**config.mk**
```make
export PLATFORM = asap7
export DESIGN_NAME = shift_arbiter_sequencer
export DESIGN_NICKNAME = d
export VERILOG_FILES = /design/src/rtl/shift_arbiter_sequencer_pkg.sv /design/src/rtl/shift_arbiter_sequencer_shift_step.sv /design/src/rtl/shift_arbiter_sequencer.sv
export SDC_FILE = /design/constraint.sdc
export NUM_CORES = 1
export LEC_CHECK = 0
export BUFFER_PORTS_ARGS = -buffer_cell BUFx2_ASAP7_75t_R
export CAP_MARGIN = 20
export CORE_MARGIN = 3
export CORE_UTILIZATION = 48
export CORNER = BC
export DETAILED_ROUTE_END_ITERATION = 8
export GPL_TIMING_DRIVEN = 0
export HOLD_SLACK_MARGIN = 5.0
export PLACE_DENSITY = 0.73
export SLEW_MARGIN = 40
export SYNTH_ARGS = -nofsm -noshare
export SYNTH_HDL_FRONTEND = slang
export SYNTH_SLANG_ARGS = --single-unit
```
**constraint.sdc**
```tcl
# times in ps, capacitances in fF
create_clock -name clk -period 275 [get_ports clk]
set_input_delay 82.5 -clock clk [delete_from_list [all_inputs] [get_ports clk]]
set_output_delay 82.5 -clock clk [all_outputs]
set_load 1 [all_outputs]
```
**src/rtl/shift_arbiter_sequencer_pkg.sv**
```systemverilog
// Shared types and defaults for the round-robin multi-cycle shift sequencer.
package shift_arbiter_sequencer_pkg;

    localparam int unsigned DATA_W           = 32;
    localparam int unsigned AMT_W            = 5;
    localparam int unsigned MAX_STEP_DEFAULT = 4;
    localparam int unsigned ID_W_MAX         = 8;

    typedef enum logic [1:0] {
        IDLE  = 2'd0,
        SHIFT = 2'd1,
        DONE  = 2'd2
    } shift_seq_state_t;

    // The id field is sized for the widest supported ID_W; narrower ids are zero-extended.
    typedef struct packed {
        logic [DATA_W-1:0]   operand;
        logic [AMT_W-1:0]    amount;
        logic                arith;
        logic                lshift;
        logic [ID_W_MAX-1:0] id;
    } shift_req_t;

endpackage

```
**src/rtl/shift_arbiter_sequencer_shift_step.sv**
```systemverilog
// Stateless single-step shifter: moves a 32-bit word by 0..MAX_STEP bits in either direction.
module shift_arbiter_sequencer_shift_step
    import shift_arbiter_sequencer_pkg::*;
#(
    parameter int unsigned MAX_STEP = MAX_STEP_DEFAULT,
    parameter int unsigned STEP_W   = $clog2(MAX_STEP + 1)
) (
    input  logic [DATA_W-1:0] data,
    input  logic [STEP_W-1:0] amount,
    input  logic              lshift,
    input  logic              fill,
    output logic [DATA_W-1:0] result
);

    logic [2*DATA_W-1:0] ext;

    assign ext = {{DATA_W{fill}}, data};

    always_comb begin
        result = data;
        for (int unsigned k = 1; k <= MAX_STEP; k++) begin
            if (amount == STEP_W'(k)) begin
                result = lshift ? (data << k) : DATA_W'(ext >> k);
            end
        end
    end

endmodule

```
**src/rtl/shift_arbiter_sequencer.sv**
```systemverilog
// Round-robin arbiter sharing one iterative shifter; result held on a valid/ack handshake.
module shift_arbiter_sequencer
    import shift_arbiter_sequencer_pkg::*;
#(
    parameter int unsigned NUM_REQ  = 2,
    parameter int unsigned MAX_STEP = MAX_STEP_DEFAULT,
    parameter int unsigned ID_W     = 3
) (
    input  logic                                            clk,
    input  logic                                            rst,
    input  logic [NUM_REQ-1:0]                              req,
    input  logic [NUM_REQ-1:0][DATA_W-1:0]                  req_operand,
    input  logic [NUM_REQ-1:0][AMT_W-1:0]                   req_amount,
    input  logic [NUM_REQ-1:0]                              req_arith,
    input  logic [NUM_REQ-1:0]                              req_lshift,
    input  logic [NUM_REQ-1:0][ID_W-1:0]                    req_id,
    output logic [NUM_REQ-1:0]                              grant,
    output logic                                            busy,
    output logic                                            result_valid,
    input  logic                                            result_ack,
    output logic [DATA_W-1:0]                               result,
    output logic [ID_W-1:0]                                 result_id,
    output logic [(NUM_REQ > 1 ? $clog2(NUM_REQ) : 1)-1:0]  result_port
);

    localparam int unsigned PORT_W = (NUM_REQ > 1) ? $clog2(NUM_REQ) : 1;
    localparam int unsigned STEP_W = $clog2(MAX_STEP + 1);

    shift_seq_state_t  state;
    shift_req_t        cur;
    logic [PORT_W-1:0] ptr;
    logic [PORT_W-1:0] port_q;

    logic              any_req;
    logic [PORT_W-1:0] sel;
    logic [PORT_W-1:0] ptr_next;
    logic [STEP_W-1:0] step_amt;
    logic [DATA_W-1:0] step_out;

    // Round-robin pick: first requester at or after ptr, wrapping.
    always_comb begin
        int unsigned idx;
        any_req = 1'b0;
        sel     = '0;
        idx     = 0;
        for (int unsigned off = 0; off < NUM_REQ; off++) begin
            idx = (32'(ptr) + off) % NUM_REQ;
            if (!any_req && ((req & (NUM_REQ'(1) << idx)) != '0)) begin
                any_req = 1'b1;
                sel     = PORT_W'(idx);
            end
        end
    end

    assign ptr_next = (32'(sel) == NUM_REQ - 1) ? '0 : sel + PORT_W'(1);

    // Grant is asserted in the capture cycle itself so the requester can drop req right after.
    assign grant = (state == IDLE && any_req) ? (NUM_REQ'(1) << sel) : '0;

    assign step_amt = (cur.amount > AMT_W'(MAX_STEP)) ? STEP_W'(MAX_STEP) : STEP_W'(cur.amount);

    shift_arbiter_sequencer_shift_step #(
        .MAX_STEP (MAX_STEP),
        .STEP_W   (STEP_W)
    ) u_step (
        .data   (cur.operand),
        .amount (step_amt),
        .lshift (cur.lshift),
        .fill   (cur.arith),
        .result (step_out)
    );

    always_ff @(posedge clk) begin
        if (rst) begin
            state  <= IDLE;
            cur    <= '0;
            ptr    <= '0;
            port_q <= '0;
        end else begin
            unique case (state)
                IDLE: begin
                    if (any_req) begin
                        cur.operand <= req_operand[sel];
                        cur.amount  <= req_amount[sel];
                        cur.arith   <= req_arith[sel];
                        cur.lshift  <= req_lshift[sel];
                        cur.id      <= ID_W_MAX'(req_id[sel]);
                        port_q      <= sel;
                        ptr         <= ptr_next;
                        state       <= (req_amount[sel] == '0) ? DONE : SHIFT;
                    end
                end
                SHIFT: begin
                    cur.operand <= step_out;
                    cur.amount  <= cur.amount - AMT_W'(step_amt);
                    if (cur.amount == AMT_W'(step_amt)) begin
                        state <= DONE;
                    end
                end
                DONE: begin
                    if (result_ack) begin
                        state <= IDLE;
                    end
                end
                default: state <= IDLE;
            endcase
        end
    end

    assign busy         = (state != IDLE);
    assign result_valid = (state == DONE);
    assign result       = cur.operand;
    assign result_id    = cur.id[ID_W-1:0];
    assign result_port  = port_q;

endmodule
```
After elaboration in Yosys (flattened, before gate mapping)
Index checks and enable logic that the tools add are counted. Widths: inputs -> output; s select.

Register bits: 46. Bits in latches: 0. Bits in writable memories: 0. ROM bits: 0. Input bits: 89. Output and inout bits: 40. Memories: 0.

Add/sub/neg operators: 3. Multiply operators: 0. Div/mod/pow operators: 0. Magnitude comparators: 2. Equality and inequality tests: 11. Shifts and indexed selects: 3. Mux-type cells: 32. Bitwise logic cells: 2. Reduce and logical (&&, ||, !) cells: 13.

Operator list (number): $mux 32 (10); $pmux 37 s2 (1); $mux 47 (1); $mux 2 (5); $mux 5 (2); $mux 1 (9); $mux 3 (3); $reduce_bool 2->1 (4); $eq 3x2->1 const B (2); $pmux 2 s3 (1); $reduce_and 3->1 (2); $shl 1x1->2 const A (3); $eq 5x3->1 (1); $gt 5x3->1 const B (1); $logic_not 5->1 (1); $ne 5x1->1 const B (1); $sub 5x3->5 (1); $and 2x2->2 (2); $ne 2x2->1 const B (2); $reduce_and 2->1 (2); $eq 3x1->1 const B (1); $eq 3x3->1 const B (1); $add 1x1->1 const B (2); $eq 2x1->1 const B (1); 6 further kinds (7).

Longest topological paths before layout
Gate-level depths: netlist (run 1).

Word-level depth: 13. Gate-level depth with buffers: 8. Depth with buffers taken out: 5.

By module
From an unflattened synthesis (run 1), not the netlist that was laid out.

Cell total of the unflattened synthesis: 791. Area total of the unflattened synthesis: 82.421 um2.

By module, submodules not included: shift_arbiter_sequencer (times used 1, cells each 443, area an instance 49.397 um2); shift_arbiter_sequencer_shift_step (times used 1, cells each 348, area an instance 33.024 um2).

Least setup slack after synthesis (run 1)
Ideal clock, no wire load.

Path kind: input port to output port. Start: input req[0]. End: output grant[1]. Data arrival time: 154.0 ps. Data required time: 192.5 ps. Path slack: 38.5 ps. Cell stages on the path: 4. Buffers on the path: 2. Path through: NAND2x1 -> BUFx2 -> AND3x1 -> BUFx2.

Longest elaborated chain between the ends: 8. Elaborated cells between the ends (all ways): 13.

Ends and longest elaborated chain: start: declaration (line shift_arbiter_sequencer.sv:11) `input logic [NUM_REQ-1:0] req,`; $and 2x2->2 (line shift_arbiter_sequencer.sv:48) `if (!any_req && ((req & (NUM_REQ'(1) << idx)) != '0)) begin`; $reduce_bool 2->1 (line shift_arbiter_sequencer.sv:48); $mux 1 (line shift_arbiter_sequencer.sv:48); $logic_not 1->1 (line shift_arbiter_sequencer.sv:48); $logic_and 1x1->1 (line shift_arbiter_sequencer.sv:48); $mux 1 (line shift_arbiter_sequencer.sv:48); $shl 1x1->2 or $logic_and 1x1->1 (tied branches) (line shift_arbiter_sequencer.sv:58) `assign grant = (state == IDLE && any_req) ? (NUM_REQ'(1) << sel) : '0;`; $mux 2 (*) (line shift_arbiter_sequencer.sv:58); end: declaration (line shift_arbiter_sequencer.sv:17) `output logic [NUM_REQ-1:0] grant,`.

Every way passes the cells marked *; elsewhere a longest branch is shown, timed or not.

Final worst setup path (run 1)
Ends and elaborated chain as after synthesis.

==> results by group, run 1 <==
Floorplan
  • Core Rows: 44
  • Die area: around 340 µm²
  • Core Footprint: 146.3 µm²
  • IO Count: ~130
  • Die X-Extent: between 15 and 20 µm
  • Starting density of the core: between 40% and 50%
  • Die height: about 18 µm

Timing
  • Slew headroom: between 80% and 90%
  • Final hold viol count: 0
  • Worst slew pin tran: 61.32 ps
  • Worst setup margin: roughly 5.4 ps
  • Post-route minimum period: between 200 and 300 ps
  • Fmax: 3710 MHz
  • Final setup vio count: 0
  • Slew Limit Fails: 0
  • Final period utilization: between 90% and 100%
  • Clock Skew: between 2 and 3 ps

Final layout
  • Share of post-route cells with drive strength above 1: around half
  • Commonest non-fill, non-tap cell in the layout: BUFx2
  • Sequential Area: about 13 µm²
  • Area Growth Syn to Fin: 17.85%
  • Final Instance Count excl. Fillers: 900
  • Fill cell count: around 860
  • Most frequent cells in the layout: BUFx2 (204), AO21x1 (91), NAND2x1 (76)
  • Design area: roughly 86 µm²
  • Nets: 900
  • Footprint of the multi-input gates: about 49 µm²
  • Antenna diodes: 0

Min path
  • Hold WC Path Type: register to register

Global route
  • Largest net degree at the start of global routing: 16
  • Grt ovf: 0
  • Global-route wire length before repair: 3871 µm
  • Vias in the first global route: 6795
  • Aggregate global-route resource usage: approximately 9.0%

Routing
  • Iteration count of the initial detailed-routing pass: 4
  • Vias post-DR: 7523
  • DR WL/cell: 2.941 µm
  • WL final: around 2600 µm
  • Post-DRT Antenna Nets: 0
  • DR vias/cell: approximately 8.4
  • Initial DRC count: between 200 and 300
  • Remaining DRCs: 0

Yosys
  • Mean Syn Cell Area: between 0.1 and 0.15 µm²
  • Post-Synthesis Cells: 675
  • Post-Syn Area: ~73 µm²
  • Seq/Total Area, Yosys: approximately 18%
  • Seq cells post-synth: 46
  • Synth cell types: 32
  • Yosys top cell by area: DFFHQNx1
  • Mapped Nets: 764
  • Synth area leaders: DFFHQNx1 (18%), AO21x1 (11%), OA211x2 (10%)
  • Synth warn: 1
  • Post-synth top area share: a little under a fifth

Power
  • Logic pwr share: between 70% and 80%
  • Switching power total: roughly 1.0 mW
  • Power per cell area: ~27000 nW/µm²
  • Switching portion of total power: ~44%
  • Flop pwr share: between 20% and 30%
  • Clock network power share: 7.3%
  • Peak supply drop: between 5 and 6 mV
  • P_int: 1.325 mW
  • Leakage: around 56 nW

Placement
  • Gpl congestion: 0.6674
  • Post-DP Area: about 85 µm²
  • Placed insts: just under 900
  • I/O Buffers: 128
  • Setup WS pre-CTS: -1.242 ps
  • Hpwl dp: around 2100 µm

Setup path
  • CP Launch Type: primary input
  • Crit end category: output port
  • CP Max Fanout: 10
  • Worst Path Required: 193 ps
  • CP arrival: ~190 ps
  • Critical path type: primary input to output port

Clock tree
  • Clock transition at path regs: around 23 ps
  • Skew-Pair Late Insertion Delay: around 47 ps
  • CTS Sinks: 46
  • Clock Tree Buf Depth: 2
  • CTS Buf Count: 5
  • Clock Root Buffer: BUFx4
  • H-tree Lvls: 2
  • CTS tree: built

Flow run
  • # Max-Cap Violations: 0

Status
  • Status: complete, no violations
==> worst max-delay path, stage by stage <==
cell and delay (ps):
BUFx2 14, NAND2x1 15, BUFx6f 19, AND3x1 18, BUFx2 20, BUFx2 17
==> layer usage <==
layer  GRT usage (%)  routed length [µm]  up-vias
M1                 -                   -     2705
M2             17.41                 778     3818
M3             17.46                1187      820
M4             5.709                 491      163
M5             3.501                 183       15
M6                 0                   5        2
M7                 0                   0        -
==> final timing paths <==
kind | depth (start not counted) | slack (ps) | start | to
worst max-delay path | 6 | 5 | req[0] | grant[1]
worst min-delay path | 1 | 42 | result_port$_SDFFE_PP0P_ | result_port$_SDFFE_PP0P_
worst max register to register | 6 | 64 | cur[13]$_SDFFE_PP0P_ | result[6]$_SDFFE_PP0P_
worst min register to register | 1 | 42 | result_port$_SDFFE_PP0P_ | result_port$_SDFFE_PP0P_
==> what timing repair did <==
action	4_1_cts	5_1_grt
setup endpoints to repair	1	2
hold buffers	0	0
gates cloned	0	0
gates resized for setup	1	2
setup buffers	1	0
pin swaps	0	0
==> through the flow <==
stage | setup TNS (ps) | power [mW] | utilization [%] | hold slack [ps]
2_1_floorplan | 0 | 1.851 | - | 39.07
3_3_place_gp | -0.3535 | 2.154 | 58.11 | 40.45
3_5_place_dp | -1.242 | 2.169 | 58.11 | 41.47
4_1_cts | 0 | 2.338 | 58.82 | 42.10
5_1_grt | -0.2841 | 2.426 | 58.90 | 43.10
6_report | 0 | 2.366 | 58.90 | 41.62
==> registers in the layout, summed over array words and instances, names as in the netlist <==
name         flops
cur              7
result          32
result_port      1
result_id        3
ptr              1
state            2
==> cell usage after synthesis, drive strengths merged <==
| master | number |
|---|---|
| BUF | 98 |
| AND3 | 56 |
| AO222 | 4 |
| OA211 | 64 |
| OA21 | 70 |
| OR2 | 4 |
| AND2 | 20 |
| NOR2 | 3 |
| OAI21 | 4 |
| AO21 | 92 |
| OR3 | 13 |
| AOI21 | 9 |
| AO221 | 18 |
| OR4 | 6 |
| AO22 | 2 |
| OA31 | 1 |
| INV | 46 |
| AOI211 | 3 |
| AO32 | 18 |
| AND4 | 12 |
| NAND2 | 83 |
| AOI221 | 3 |
| DFFHQN | 46 |
==> power by group through the flow <==
stage	clock network [mW]	logic, mW	registers [mW]
after CTS	0.173	1.64	0.522
final	0.174	1.67	0.524
after global placement	0	1.62	0.533
after global routing	0.180	1.72	0.530
after detailed placement	0	1.64	0.533
after floorplan	0	1.33	0.519
==> cell type report <==
class,count,share of cell area (%)
Sequential cell,46,15.57
Tap cell,88,2.979
Clock buffer,6,0.8631
Timing Repair Buffer,129,10.93
Multi-Input combinational cell,485,57.23
Buffer,98,9.782
Inverter,46,2.420
Clock inverter,2,0.2200
==> kinds of logic (layout without fill, tap and decap cells) <==
| group | count (synthesis) | after routing | share of synthesized area [%] |
|---|---|---|---|
| AOI/OAI and AO/OA | 288 | 288 | 42.72 |
| and+or+nand+nor | 197 | 197 | 24.65 |
| buffers and inverters | 144 | 281 | 14.28 |
| DFF | 46 | 46 | 18.35 |
(Power assumes the default switching activity.)
==> run 2, diff against run 1 <==
- CORE_UTILIZATION: 48 -> 50
- MAX_ROUTING_LAYER: unset -> M5
- PLACE_DENSITY: 0.73 -> 0.76
==> run 2 against run 1 <==
Register-to-register slack better by 3 ps. Sequential share of layout area about the same. Wire length down 0.87%. Cell count down 0.22%. Count of clock-buffer cells in the layout unchanged. Combinational power about the same. Largest power group unchanged. Clock skew up 0.24 ps. Worst hold slack worse by 1.1 ps. Die area down 2.7%. Setup slack worse by 2.5 ps.
==> results by group, run 2 (synthesis gave the netlist of run 1 again) <==
Min path
  • Hold WC Path Type: register to register

Global route
  • Global-route wire length before repair: 3809 µm (-1.6%)
  • Grt ovf: 0 (unchanged)
  • Aggregate global-route resource usage: 12.11% (+3.1 points)
  • Vias in the first global route: 6657 (-2.0%)
  • Largest net degree at the start of global routing: 16 (unchanged)

Clock tree
  • Clock transition at path regs: 22 ps (about the same)
  • Clock Tree Buf Depth: 2 (unchanged)
  • CTS Buf Count: 5 (unchanged)
  • CTS tree: built
  • CTS Sinks: 46 (unchanged)
  • H-tree Lvls: 2 (unchanged)
  • Skew-Pair Late Insertion Delay: 47 ps (about the same)
  • Clock Root Buffer: BUFx4

Routing
  • Vias post-DR: 7504 (-0.25%)
  • DR vias/cell: 8.356 (about the same)
  • Remaining DRCs: 0 (unchanged)
  • Initial DRC count: 324 (+18%)
  • Iteration count of the initial detailed-routing pass: 4 (unchanged)
  • DR WL/cell: 2.922 µm (-0.65%)
  • WL final: 2624 µm (-0.87%)
  • Post-DRT Antenna Nets: 0 (unchanged)

Power
  • Clock network power share: 7.3% (about the same)
  • Switching power total: 1.036 mW (-0.53%)
  • Peak supply drop: 8.357 mV (+43%)
  • Switching portion of total power: 43.87% (-0.13 points)
  • P_int: 1.325 mW (about the same)
  • Power per cell area: 27420 nW/µm² (-0.16%)
  • Leakage: 55.93 nW (about the same)
  • Logic pwr share: 70.5% (about the same)
  • Flop pwr share: 22.2% (about the same)
  • Total power after layout: 2.360 mW (-0.23%)

Setup path
  • CP arrival: 190 ps (+2 ps)
  • FF-to-FF End: result[6]$_SDFFE_PP0P_
  • Cell mode on critical path: BUFx2
  • Worst Path Required: 193 ps (about the same)
  • Worst Setup EP: grant[1]
  • Worst R2R Setup Slack: 67 ps (+3 ps)
  • Critical path type: primary input to output port
  • CP Max Fanout: 10 (unchanged)
  • Critical Path, Cell by Cell: BUFx2, NAND2x1, BUFx3, AND3x1, BUFx2, BUFx2
  • Slowest-stage cell, CP: BUFx3
  • CP Launch Type: primary input
  • Crit end category: output port
  • Worst setup path start: req[0]
  • R2R cell count: 6 (unchanged)
  • Crit-path max cell delay: 23 ps (+3 ps)
  • Crit Reg-Reg Startpoint: cur[13]$_SDFFE_PP0P_

Timing
  • Clock Skew: 3.203 ps (+0.2423 ps)
  • Final hold viol count: 0 (unchanged)
  • Worst slew pin tran: 62.29 ps (+0.9741 ps)
  • Slew Limit Fails: 0 (unchanged)
  • Worst hold margin: 40.54 ps (-1.083 ps)
  • RSZ-0062 raised after global routing: false
  • Worst setup margin: 2.982 ps (-2.463 ps)
  • Final period utilization: 98.92% (+0.90 points)
  • Final setup vio count: 0 (unchanged)
  • Fmax: 3676 MHz (-0.91%)
  • Slew headroom: 80.53% (-0.30 points)
  • Post-route minimum period: 272.0 ps (+2.463 ps)

Final layout
  • Fill cell count: 822 (-4.2%)
  • Share of post-route cells with drive strength above 1: 50.49% (unchanged)
  • Commonest non-fill, non-tap cell in the layout: BUFx2
  • Max FFs per register: 32 (unchanged)
  • Antenna diodes: 0 (unchanged)
  • Nets: 900 (unchanged)
  • Area Growth Syn to Fin: 17.77% (about the same)
  • Most frequent cells in the layout: BUFx2 (204), AO21x1 (91), NAND2x1 (76)
  • Final Instance Count excl. Fillers: 898 (-0.22%)
  • Final Core Density: 61.58% (+2.7 points)

Status
  • Status: complete, no violations

Floorplan
  • Starting density of the core: 52.29% (+2.3 points)
  • IO Count: 129 (unchanged)
  • Core Rows: 43 (-2.3%)
  • Die X-Extent: 18.09 µm (-1.4%)
  • Die height: 18.09 µm (-1.4%)
  • Die area: 327.3 µm² (-2.7%)
  • Core Footprint: 139.8 µm² (-4.4%)

Placement
  • Setup WS pre-CTS: -0.9485 ps (+0.2940 ps)
  • Gpl congestion: 0.7530 (+13%)
  • Hpwl dp: 2073 µm (-0.41%)
  • Placed insts: 889 (-0.22%)
  • I/O Buffers: 128 (unchanged)

Flow run
  • # Max-Cap Violations: 0 (unchanged)
## run 2: critical path: cells and delay by family
family        cells  cell delay [ps]
simple gates      2               32
buf+inv           4               73
## run 2: worst min-delay path by stage
stage | startpoint | endpoint | slack [ps] | cells after the start
after floorplan | result_port$_SDFFE_PP0P_ | result_port$_SDFFE_PP0P_ | 39 | 1
after global placement | result_port$_SDFFE_PP0P_ | result_port$_SDFFE_PP0P_ | 41 | 1
after detailed placement | result_port$_SDFFE_PP0P_ | result_port$_SDFFE_PP0P_ | 40 | 1
after CTS | result_port$_SDFFE_PP0P_ | result_port$_SDFFE_PP0P_ | 41 | 1
after global routing | result_port$_SDFFE_PP0P_ | result_port$_SDFFE_PP0P_ | 43 | 1
final | result_port$_SDFFE_PP0P_ | result_port$_SDFFE_PP0P_ | 41 | 1
## run 2: per-stage QoR
step	area, µm²	TNS [ps]
detailed placement	84.94	-0.9485
CTS	86.04	0
floorplan	73.10	0
global placement	84.94	-0.1394
finish	86.09	0
global route	86.09	0
## run 2: area by class of cell
cell class	instances	area, µm²	area share [%]
Multi-Input combinational cell	485	49.31	57.27
Sequential cell	46	13.41	15.58
Timing Repair Buffer	129	9.419	10.94
Buffer	98	8.427	9.788
Tap cell	86	2.508	2.913
Inverter	46	2.085	2.422
Clock buffer	6	0.7436	0.8637
Clock inverter	2	0.1895	0.2202
## run 2: what timing repair did
item	CTS	global route
setup endpoints to repair	2	1
hold buffers	0	0
gates resized for setup	2	1
setup buffers	1	0
## run 2: layer usage
layer  GRT usage (%)  wire length, µm
M6                 -                0
M2             18.26              756
M3             17.86             1161
M4             4.904              485
M5             4.536              220
M7                 -                0
## run 2: power groups by stage
stage          clock [mW]  sequential [mW]  combinational [mW]
2_1_floorplan           0            0.519                1.33
3_3_place_gp            0            0.533                1.62
3_5_place_dp            0            0.534                1.63
4_1_cts             0.172            0.523                1.64
5_1_grt             0.179            0.530                1.72
6_report            0.171            0.525                1.66
==> run 3, diff against run 2 <==
- CTS_BUF_LIST: unset -> BUFx16f_ASAP7_75t_R
==> run 3 against run 2 <==
Die area is the same. Power grew 4.9%. Design area grew 0.83%. Highest routed layer unchanged. Via count shrank 0.19%. Fmax grew 0.15%. Cell count shrank 0.11%.
==> results by group, run 3 (synthesis gave the netlist of run 1 again) <==
Routing
  • DR vias/cell: 8.350 (about the same)
  • DR WL/cell: 2.931 µm (+0.30%)
  • WL final: 2629 µm (+0.19%)
  • Remaining DRCs: 0 (unchanged)
  • Vias post-DR: 7490 (-0.19%)
  • Initial DRC count: 295 (-9.0%)
  • Iteration count of the initial detailed-routing pass: 6 (+2)
  • Post-DRT Antenna Nets: 0 (unchanged)

Setup path
  • Worst Path Required: 193 ps (about the same)
  • CP Max Fanout: 10 (unchanged)
  • Slowest-stage cell, CP: BUFx3
  • R2R cell count: 6 (unchanged)
  • CP arrival: 189 ps (about the same)
  • Crit-path max cell delay: 23 ps (about the same)
  • Critical Path, Cell by Cell: BUFx2, NAND2x1, BUFx3, AND3x1, BUFx2, BUFx2
  • Critical path type: primary input to output port
  • CP Depth: 6 (unchanged)
  • Worst path bufs/invs: 4 (unchanged)
  • CP top delay family: buffers and inverters
  • Cell mode on critical path: BUFx2
  • CP Launch Type: primary input
  • Crit end category: output port

Global route
  • Vias in the first global route: 6676 (+0.29%)
  • Global-route wire length before repair: 3813 µm (+0.11%)
  • Largest net degree at the start of global routing: 16 (unchanged)
  • Grt ovf: 0 (unchanged)
  • Aggregate global-route resource usage: 12.11% (about the same)

Clock tree
  • Clock Root Buffer: BUFx16f
  • Clock transition at path regs: 11 ps (-11 ps)
  • Skew-Pair Late Insertion Delay: 34 ps (-12 ps)
  • CTS Buf Count: 5 (unchanged)
  • CTS tree: built
  • Clock Tree Buf Depth: 2 (unchanged)
  • Setup Buffers After CTS: 0 (-1)
  • H-tree Lvls: 2 (unchanged)
  • Hold Buf Count CTS: 0 (unchanged)
  • CTS Sinks: 46 (unchanged)

Final layout
  • Max FFs per register: 32 (unchanged)
  • Final Instance Count excl. Fillers: 897 (-0.11%)
  • Sequential Area: 13.41 µm² (unchanged)
  • Area Growth Syn to Fin: 18.75%
  • Fill cell count: 818 (-0.49%)
  • Most frequent cells in the layout: BUFx2 (204), AO21x1 (91), NAND2x1 (76)
  • Share of post-route cells with drive strength above 1: 50.43% (-0.061 points)
  • Nets: 899 (-0.11%)
  • Footprint of the multi-input gates: 49.25 µm² (-0.12%)
  • Antenna diodes: 0 (unchanged)
  • Commonest non-fill, non-tap cell in the layout: BUFx2

Placement
  • Gpl congestion: 0.7530 (unchanged)
  • Hpwl dp: 2073 µm (unchanged)
  • Placed insts: 889 (unchanged)
  • I/O Buffers: 128 (unchanged)

Timing
  • Final setup vio count: 0 (unchanged)
  • Fmax: 3682 MHz (+0.15%)
  • Slew headroom: 80.09% (-0.44 points)
  • Clock Skew: 2.307 ps (-0.8962 ps)
  • Post-route minimum period: 271.6 ps (-0.4112 ps)
  • RSZ-0062 raised after global routing: false
  • Worst slew pin tran: 63.70 ps (+1.410 ps)
  • Slew Limit Fails: 0 (unchanged)
  • Final hold viol count: 0 (unchanged)
  • Final period utilization: 98.77% (-0.15 points)

Floorplan
  • Die area: 327.3 µm² (unchanged)
  • Core Footprint: 139.8 µm² (unchanged)
  • Die height: 18.09 µm (unchanged)
  • Die X-Extent: 18.09 µm (unchanged)
  • IO Count: 129 (unchanged)
  • Starting density of the core: 52.29% (unchanged)
  • Core Rows: 43 (unchanged)

Power
  • Peak supply drop: 9.875 mV (+18%)
  • Leakage: 56.66 nW (+1.3%)
  • Total power after layout: 2.476 mW (+4.9%)
  • Power per cell area: 28520 nW/µm² (+4.0%)

Min path
  • Hold path cells: 1 (unchanged)
  • Hold WC Path Type: register to register

Status
  • Status: complete, no violations

Flow run
  • # Max-Cap Violations: 0 (unchanged)
run 3: final timing paths:
check                                         startpoint                       end  slack, ps
worst max-delay path                              req[0]                  grant[1]          3
worst min register to register  result_port$_SDFFE_PP0P_  result_port$_SDFFE_PP0P_         40
worst min-delay path            result_port$_SDFFE_PP0P_  result_port$_SDFFE_PP0P_         40
worst max register to register      cur[13]$_SDFFE_PP0P_   result[28]$_SDFFE_PP0P_         70
run 3: cell type report:
class                   count  area share, %
plain buffers              98          9.641
clock buffers               5          1.847
clock inverters             3         0.2855
inverters                  46          2.402
multi-input cells         485          56.73
flip-flops and latches     46          15.45
well taps                  86          2.889
repair buffers            128          10.75
run 3: metrics by stage:
step | worst slack (ps) | util (%) | hold slack (ps) | setup TNS, ps | area (µm²)
2_1_floorplan | 38.49 | - | 39.07 | 0 | 73.10
3_3_place_gp | -0.1394 | 60.76 | 40.66 | -0.1394 | 84.94
3_5_place_dp | -0.9485 | 60.76 | 40.09 | -0.9485 | 84.94
4_1_cts | 3.434 | 62.09 | 40.90 | 0 | 86.81
5_1_grt | 0.1389 | 62.09 | 42.59 | 0 | 86.81
6_report | 3.393 | 62.09 | 40.31 | 0 | 86.81
run 3: worst register-to-register path, stage delays in order, from the launching register on:
cell and delay [ps]:
DFFHQNx1 56, AND2x4 27, NAND2x1 11, BUFx2 26, BUFx2 31, OA211x2 27
OA211x2 19
run 3: routing by layer:
| metal | vias up | GRT usage, % | wire (µm) |
|---|---|---|---|
| M4 | 186 | 4.928 | 485 |
| M2 | 3726 | 18.19 | 756 |
| M3 | 875 | 17.81 | 1161 |
| M6 | 0 | - | 0 |
| M1 | 2703 | - | - |
| M7 | - | - | 0 |
| M5 | 0 | 4.635 | 226 |
run 3: power breakdown:
| group | internal [mW] | switching [mW] |
|---|---|---|
| combinational | 0.842 | 0.818 |
| sequential | 0.408 | 0.121 |
| clock | 0.172 | 0.115 |
run 3: what timing repair did:
action                     4_1_cts  5_1_grt
gates resized for setup          1        0
setup endpoints to repair        1        0
hold endpoints to repair         0        0
